**config.mk**
```make
export PLATFORM = ihp-sg13g2
export DESIGN_NAME = mips_multicycle_control
export DESIGN_NICKNAME = d
export VERILOG_FILES = /design/src/rtl/mips_multicycle_control.sv
export SDC_FILE = /design/constraint.sdc
export NUM_CORES = 1
export LEC_CHECK = 0
export ABC_CLOCK_PERIOD_IN_PS = 2400
export BUFFER_PORTS_ARGS = -buffer_cell sg13g2_buf_4
export CAP_MARGIN = 20
export CELL_PAD_IN_SITES_DETAIL_PLACEMENT = 2
export CELL_PAD_IN_SITES_GLOBAL_PLACEMENT = 2
export CORE_MARGIN = 24
export CORE_UTILIZATION = 26
export DETAILED_ROUTE_END_ITERATION = 12
export MAX_ROUTING_LAYER = Metal4
export PLACE_DENSITY_LB_ADDON = 0.05
export SETUP_SLACK_MARGIN = 0.3
export SYNTH_ARGS = -nofsm -noshare
export SYNTH_HDL_FRONTEND = slang
export SYNTH_SLANG_ARGS = --single-unit
```
**constraint.sdc**
```tcl
create_clock -name clk -period 2.4 [get_ports clk]
set_input_delay 0.24 -clock clk [delete_from_list [all_inputs] [get_ports clk]]
set_output_delay 0.24 -clock clk [all_outputs]
set_load 0.03 [all_outputs]
```
**src/rtl/mips_multicycle_control.sv**
```systemverilog
`default_nettype none
// ============================================================================
// Module   : mips_multicycle_control
// Purpose  : Main control FSM for the multicycle MIPS datapath. Sequences
//            fetch, decode, execute, memory access and write-back. It drives
//            the datapath mux selects, the write enables and the 2-bit ALU
//            opcode. It also stalls on a single-ready memory handshake and
//            flags unsupported opcodes.
// Revision : 1.0 - initial release
// ----------------------------------------------------------------------------
// Ports
//   clk         in   rising-edge clock
//   rst         in   asynchronous active-high reset
//   opcode[5:0] in   IR[31:26], valid from DECODE onward
//   zero        in   ALU zero flag (used combinationally in BRANCH)
//   mem_ready   in   memory completes the current access this cycle
//   PCWrite     out  PC load enable (branch condition folded in)
//   IorD        out  memory address select: 0 = PC, 1 = ALUOut
//   MemRead     out  memory read strobe
//   MemWrite    out  memory write strobe
//   IRWrite     out  instruction register load
//   RegDst      out  write-register select: 0 = rt, 1 = rd
//   MemtoReg    out  write-back source: 0 = ALUOut, 1 = MDR
//   RegWrite    out  register file write
//   ALUSrcA     out  ALU A select: 0 = PC, 1 = reg A
//   ALUSrcB     out  ALU B select: 00 B, 01 four, 10 imm, 11 imm<<2
//   ALUOpcode   out  00 add, 01 subtract, 10 use funct
//   PCSource    out  00 ALU result, 01 ALUOut, 10 jump target
//   instr_done  out  one-cycle pulse in the last cycle of an instruction
//   illegal_op  out  one-cycle pulse on an unsupported opcode
//   state[3:0]  out  current state, for debug
// ============================================================================
module mips_multicycle_control (
    input  logic       clk,
    input  logic       rst,
    input  logic [5:0] opcode,
    input  logic       zero,
    input  logic       mem_ready,
    output logic       PCWrite,
    output logic       IorD,
    output logic       MemRead,
    output logic       MemWrite,
    output logic       IRWrite,
    output logic       RegDst,
    output logic       MemtoReg,
    output logic       RegWrite,
    output logic       ALUSrcA,
    output logic [1:0] ALUSrcB,
    output logic [1:0] ALUOpcode,
    output logic [1:0] PCSource,
    output logic       instr_done,
    output logic       illegal_op,
    output logic [3:0] state
);

    typedef enum logic [3:0] {
        S_FETCH     = 4'd0,
        S_DECODE    = 4'd1,
        S_MEM_ADDR  = 4'd2,
        S_MEM_READ  = 4'd3,
        S_MEM_WB    = 4'd4,
        S_MEM_WRITE = 4'd5,
        S_R_EXEC    = 4'd6,
        S_R_WB      = 4'd7,
        S_BRANCH    = 4'd8,
        S_JUMP      = 4'd9,
        S_ADDI_EXEC = 4'd10,
        S_ADDI_WB   = 4'd11
    } state_t;

    localparam logic [5:0] C_OP_RTYPE = 6'b000000;
    localparam logic [5:0] C_OP_LW    = 6'b100011;
    localparam logic [5:0] C_OP_SW    = 6'b101011;
    localparam logic [5:0] C_OP_BEQ   = 6'b000100;
    localparam logic [5:0] C_OP_BNE   = 6'b000101;
    localparam logic [5:0] C_OP_ADDI  = 6'b001000;
    localparam logic [5:0] C_OP_J     = 6'b000010;

    // Pure state-decoded (Moore) control word.
    typedef struct packed {
        logic       iord;
        logic       mem_read;
        logic       mem_write;
        logic       reg_dst;
        logic       mem_to_reg;
        logic       reg_write;
        logic       alu_src_a;
        logic [1:0] alu_src_b;
        logic [1:0] alu_op;
        logic [1:0] pc_source;
    } ctrl_t;

    function automatic ctrl_t moore_decode(input state_t s);
        ctrl_t c;
        c = '0;
        case (s)
            S_FETCH: begin
                c.mem_read  = 1'b1;
                c.alu_src_b = 2'b01;
            end
            S_DECODE: begin
                // Branch target is precomputed here into ALUOut.
                c.alu_src_b = 2'b11;
                c.alu_op    = 2'b00;
            end
            S_MEM_ADDR: begin
                c.alu_src_a = 1'b1;
                c.alu_src_b = 2'b10;
            end
            S_MEM_READ: begin
                c.mem_read = 1'b1;
                c.iord     = 1'b1;
            end
            S_MEM_WB: begin
                c.reg_write  = 1'b1;
                c.mem_to_reg = 1'b1;
            end
            S_MEM_WRITE: begin
                c.mem_write = 1'b1;
                c.iord      = 1'b1;
            end
            S_R_EXEC: begin
                c.alu_src_a = 1'b1;
                c.alu_src_b = 2'b00;
                c.alu_op    = 2'b10;
            end
            S_R_WB: begin
                c.reg_write = 1'b1;
                c.reg_dst   = 1'b1;
            end
            S_BRANCH: begin
                c.alu_src_a = 1'b1;
                c.alu_src_b = 2'b00;
                c.alu_op    = 2'b01;
                c.pc_source = 2'b01;
            end
            S_JUMP: begin
                c.pc_source = 2'b10;
            end
            S_ADDI_EXEC: begin
                c.alu_src_a = 1'b1;
                c.alu_src_b = 2'b10;
                c.alu_op    = 2'b00;
            end
            S_ADDI_WB: begin
                c.reg_write = 1'b1;
            end
            default: c = '0;
        endcase
        return c;
    endfunction

    state_t     state_q,  state_d;
    logic [5:0] op_q,     op_d;
    ctrl_t      ctrl_q,   ctrl_d;
    ctrl_t      w_ctrl;

    // Handshake- and flag-dependent outputs, valid for the current state.
    logic       w_pc_write;
    logic       w_ir_write;
    logic       w_done;
    logic       w_illegal;

    always_comb begin
        state_d    = state_q;
        op_d       = op_q;
        w_pc_write = 1'b0;
        w_ir_write = 1'b0;
        w_done     = 1'b0;
        w_illegal  = 1'b0;

        case (state_q)
            S_FETCH: begin
                // IR load and PC+4 both commit only when the fetch completes.
                w_ir_write = mem_ready;
                w_pc_write = mem_ready;
                if (mem_ready) begin
                    state_d = S_DECODE;
                end
            end
            S_DECODE: begin
                op_d = opcode;
                case (opcode)
                    C_OP_LW,
                    C_OP_SW:    state_d = S_MEM_ADDR;
                    C_OP_RTYPE: state_d = S_R_EXEC;
                    C_OP_BEQ,
                    C_OP_BNE:   state_d = S_BRANCH;
                    C_OP_J:     state_d = S_JUMP;
                    C_OP_ADDI:  state_d = S_ADDI_EXEC;
                    default: begin
                        w_illegal = 1'b1;
                        w_done    = 1'b1;
                        state_d   = S_FETCH;
                    end
                endcase
            end
            S_MEM_ADDR: begin
                state_d = (op_q == C_OP_LW) ? S_MEM_READ : S_MEM_WRITE;
            end
            S_MEM_READ: begin
                if (mem_ready) begin
                    state_d = S_MEM_WB;
                end
            end
            S_MEM_WB: begin
                w_done  = 1'b1;
                state_d = S_FETCH;
            end
            S_MEM_WRITE: begin
                if (mem_ready) begin
                    w_done  = 1'b1;
                    state_d = S_FETCH;
                end
            end
            S_R_EXEC: begin
                state_d = S_R_WB;
            end
            S_R_WB: begin
                w_done  = 1'b1;
                state_d = S_FETCH;
            end
            S_BRANCH: begin
                // zero comes from the subtract performed in this same cycle.
                w_pc_write = ((op_q == C_OP_BEQ) &  zero) |
                             ((op_q == C_OP_BNE) & ~zero);
                w_done     = 1'b1;
                state_d    = S_FETCH;
            end
            S_JUMP: begin
                w_pc_write = 1'b1;
                w_done     = 1'b1;
                state_d    = S_FETCH;
            end
            S_ADDI_EXEC: begin
                state_d = S_ADDI_WB;
            end
            S_ADDI_WB: begin
                w_done  = 1'b1;
                state_d = S_FETCH;
            end
            default: begin
                state_d = S_FETCH;
            end
        endcase

        // Control word is decoded from the next state so that it is
        // registered and lines up with state_q after the edge.
        ctrl_d = moore_decode(state_d);
    end

    always_ff @(posedge clk or posedge rst) begin
        if (rst) begin
            state_q <= S_FETCH;
            op_q    <= '0;
            ctrl_q  <= moore_decode(S_FETCH);
        end else begin
            state_q <= state_d;
            op_q    <= op_d;
            ctrl_q  <= ctrl_d;
        end
    end

    // The registered control word already holds FETCH values during reset so
    // that the first cycle after release fetches. It is masked while rst is
    // high so that nothing is strobed during reset.
    assign w_ctrl     = rst ? '0 : ctrl_q;

    assign IorD       = w_ctrl.iord;
    assign MemRead    = w_ctrl.mem_read;
    assign MemWrite   = w_ctrl.mem_write;
    assign RegDst     = w_ctrl.reg_dst;
    assign MemtoReg   = w_ctrl.mem_to_reg;
    assign RegWrite   = w_ctrl.reg_write;
    assign ALUSrcA    = w_ctrl.alu_src_a;
    assign ALUSrcB    = w_ctrl.alu_src_b;
    assign ALUOpcode  = w_ctrl.alu_op;
    assign PCSource   = w_ctrl.pc_source;

    assign PCWrite    = ~rst & w_pc_write;
    assign IRWrite    = ~rst & w_ir_write;
    assign instr_done = ~rst & w_done;
    assign illegal_op = ~rst & w_illegal;

    assign state      = state_q;

endmodule
`default_nettype wire

```
==> results.md <==
- Status: complete, no violations
- Unrepaired setup endpoints after global routing: false
- Depth of the worst register-to-register path: 7
- Post-Syn Area: 2230 sq um
- Height of the die: 141 um
- Avg Cell Area, Syn: 16.4 sq um
- Worst path bufs/invs: 3
- Iter 0 DRT Violations: 62
- Multi-input gate area in the final layout: 1010 sq um
- Post-cts gate resize count: 0
- Clock share of power: 17.5%
- Most frequent cell after synthesis: sg13g2_dfrbpq_1
- Ys flop type: sg13g2_dfrbpq_1
- Clock buffer depth: 2
- Worst reg2reg endpoint: ctrl_q[0]
- Number of warning messages in the yosys log: 1
- Number of maximum-capacitance violations: 0
- First-pass DRT Iterations: 3
- Sw power: 0.196 mW
- Maximum achievable frequency: 688 MHz
- Clock insertion delay at the later pin of the skew report: 0.19 ns
- Overall power after layout: 0.927 mW
- Count of state elements after synthesis: 22
- Minimum setup slack in the final design: 0.947 ns
- Cell repeated most along the worst path: sg13g2_buf_1
- Final-report setup violation count: 0
- Total number of vias: 1053
- Clock slew at the register clock pins of the worst setup and hold paths: 0.05 ns
- Fill cell total of the finished layout: 575
- Arr. time, crit path: 1.21 ns
- Leak pwr: 341 nW
- Slew Viols, Final: 0
- Final standard cell utilization of the core: 33.7%
- Worst path slowest cell: sg13g2_dfrbpq_1
- Count of nets left with antenna violations after detail routing: 0
- CP Class: flip-flop to output pin
- Leading post-synthesis cells by instance count: 22 x sg13g2_dfrbpq_1, 16 x sg13g2_nor2_1, 13 x sg13g2_nor2b_1, 13 x sg13g2_o21ai_1, 9 x sg13g2_nand2b_1
- Top area cells in the synthesized netlist: sg13g2_dfrbpq_1 48%, sg13g2_nor2b_1 5.3%, sg13g2_o21ai_1 5.3%
- Placed cell count: 168
- Register share of total power: 63.5%
- End point of the most critical hold path: ctrl_q[1]
- Hold violation total from the final report: 0
- Post-CTS Hold Buffers: 0
- Worst reg2reg setup slack: 1.12 ns
- Area growth from synthesis to layout: 21.7%
- Number of global-route vias before repair: 1235
- HPWL after DPL: 4320 um
- Ratio of total power to cell area: 341 nW/um^2
- Cell-by-cell listing of the critical path: buf_1 > buf_1 > nand2b_1 > nor2_1 > o21ai_1 > a21oi_1 > buf_4
- Ports: 31
- Number of levels in the clock H-tree: 2
- Sink Count: 22
- Minimum period implied by the final worst setup slack: 1.45 ns
- Inserted Clock Buffers: 5
- Critical R2R Launch: state[2]
- Total of buffers placed on input and output ports: 30
- Std-Cell Rows: 23
- Net switching share of the total power: 21.2%
- Routed wire length on Metal3: 2700 um
- Worst Tran Pin Value: 0.275 ns
- CP top delay family: buffers and inverters
- Diode insertion count for antenna repair: 0
- Number of buffers inserted by post-CTS setup repair: 0
- Cell internal power dissipation: 0.730 mW
- Max-fanout violation count: 0
- Largest fanout on the critical path: 8
- Worst Hold Class: input pin to flip-flop
- Clock tree skew after final layout: 0.00958 ns
- Data required time of the worst path: 2.16 ns
- Antenna violations before repair: 0
- Maximum vdd drop: 1.95 mV
- Fraction of synthesized cell area taken by the top area cell type: 48.3%
- CTS tree: built
- Detailed-route wire length per cell: 30.2 um
- Total number of tap cells: 0
- Routability Congestion: 0.624
- Area taken by flip-flops and latches: 1080 sq um
- Sequential area share after synthesis: 48.3%
- Area enclosed by the die boundary: 19800 sq um
- Width of the die: 141 um
- Root buffer cell: sg13g2_buf_4
- Share of cells above drive strength 1: 22.9%
- Cells on Worst Hold Path: 3
- Count of unresolved DRC violations after routing: 0
- Setup WS pre-CTS: 1.12 ns
- Combinational share of power: 19.1%
- Syn Nets: 146
- Placeable Area: 8050 sq um
- Cell type with the largest total area after synthesis: sg13g2_dfrbpq_1
- Endpoint class of the critical path: output pin
- Sum of overflow across all layers after global routing: 0
- Mapped Cells: 136
- Layout Nets: 185
- Metal2 wire length: 2590 um
- Netlist cell types: 29
- Largest net degree at the start of global routing: 9
- Category of the worst setup path launch point: flip-flop
- Beginning of the worst hold path: opcode[1]
- Total global routing track utilization: 5.25%
- Ratio of final minimum period to clock period: 60.5%
- Initial core utilization: 27.7%
- Worst slew slack as a fraction of its limit: 89.0%
- Worst path max stage delay: 0.18 ns
- Detail Route Metal4 WL: 0 um
- Final Instance Count excl. Fillers: 175
- Total negative slack for setup checks: 0 ns
- Routed wire length: 5290 um
- Drt via density: 6.02
- Wire length of the first global-routing pass: 8200 um
-- placed cells by master, fill, tap and decap left out --
cell type,count
sg13g2_nor3_1,1
sg13g2_mux2_2,1
sg13g2_o21ai_1,13
sg13g2_buf_4,35
sg13g2_xnor2_1,1
sg13g2_or2_1,5
sg13g2_nor3_2,1
sg13g2_inv_1,8
sg13g2_nand4_1,1
sg13g2_nor4_2,2
sg13g2_nand2_1,5
sg13g2_and2_1,2
sg13g2_a21oi_1,6
sg13g2_nor2_2,1
sg13g2_nand3b_1,5
sg13g2_a22oi_1,1
sg13g2_nand3_1,5
sg13g2_and4_1,1
sg13g2_mux2_1,5
sg13g2_nand2b_1,9
sg13g2_nor2_1,16
sg13g2_nor4_1,1
sg13g2_a21o_1,4
sg13g2_xor2_1,1
sg13g2_nor2b_1,13
sg13g2_dfrbpq_1,22
sg13g2_buf_1,10
-- how the worst max path moves through the flow --
stage / depth (start not counted) / startpoint / end
2_1_floorplan: 6 / state[0] / instr_done
3_3_place_gp: 7 / state[2] / ctrl_q[0]
3_5_place_dp: 7 / state[2] / ctrl_q[0]
4_1_cts: 7 / state[2] / PCWrite
5_1_grt: 5 / state[2] / PCWrite
6_report: 7 / state[2] / PCWrite
-- worst min-delay path, stage by stage --
cell             delay [ns]
sg13g2_buf_4           0.08
sg13g2_nand2b_1        0.04
sg13g2_nor4_1          0.04
-- routing by layer --
metal,part of all wire [%],track usage [%],up-vias
Metal2,49,8.71,500
Metal1,-,-,551
Metal3,51,6.63,2
Metal5,0,-,-
Metal4,0,0,0
-- flip-flops by register name, summed over array words and instances, names as in the netlist --
| signal | flops |
|---|---|
| state | 4 |
| op_q | 6 |
| ctrl_q | 12 |
-- area by class of cell --
cell class	count	area share [%]
Timing Repair Buffer	40	18.7
Clock inverter	2	0.401
Inverter	6	1.20
Multi-Input combinational cell	100	37.3
Clock buffer	5	2.67
Sequential cell	22	39.7
-- kinds of logic after synthesis --
| group | after synthesis | synth area share [%] |
|---|---|---|
| DFF | 22 | 48.3 |
| xor gates and xnor gates | 2 | 1.30 |
| and+or+nand+nor | 68 | 28.7 |
| AOI/OAI and AO/OA | 24 | 10.5 |
| buffers and inverters | 14 | 6.26 |
| muxes | 6 | 4.96 |
-- per-stage QoR --
stage | hold WS (ns) | instance area (sq um)
after floorplan | 0.299 | 2230
after global placement | 0.313 | 2630
after detailed placement | 0.318 | 2630
after CTS | 0.243 | 2720
after global routing | 0.247 | 2720
final | 0.250 | 2720
-- power groups by stage --
stage	registers, mW	logic [mW]	clock network [mW]
final	0.588	0.177	0.162
after global routing	0.593	0.196	0.181
after CTS	0.589	0.181	0.169
after detailed placement	0.595	0.181	0
after global placement	0.594	0.178	0
after floorplan	0.591	0.123	0
Power figures use the tool's default switching activity.
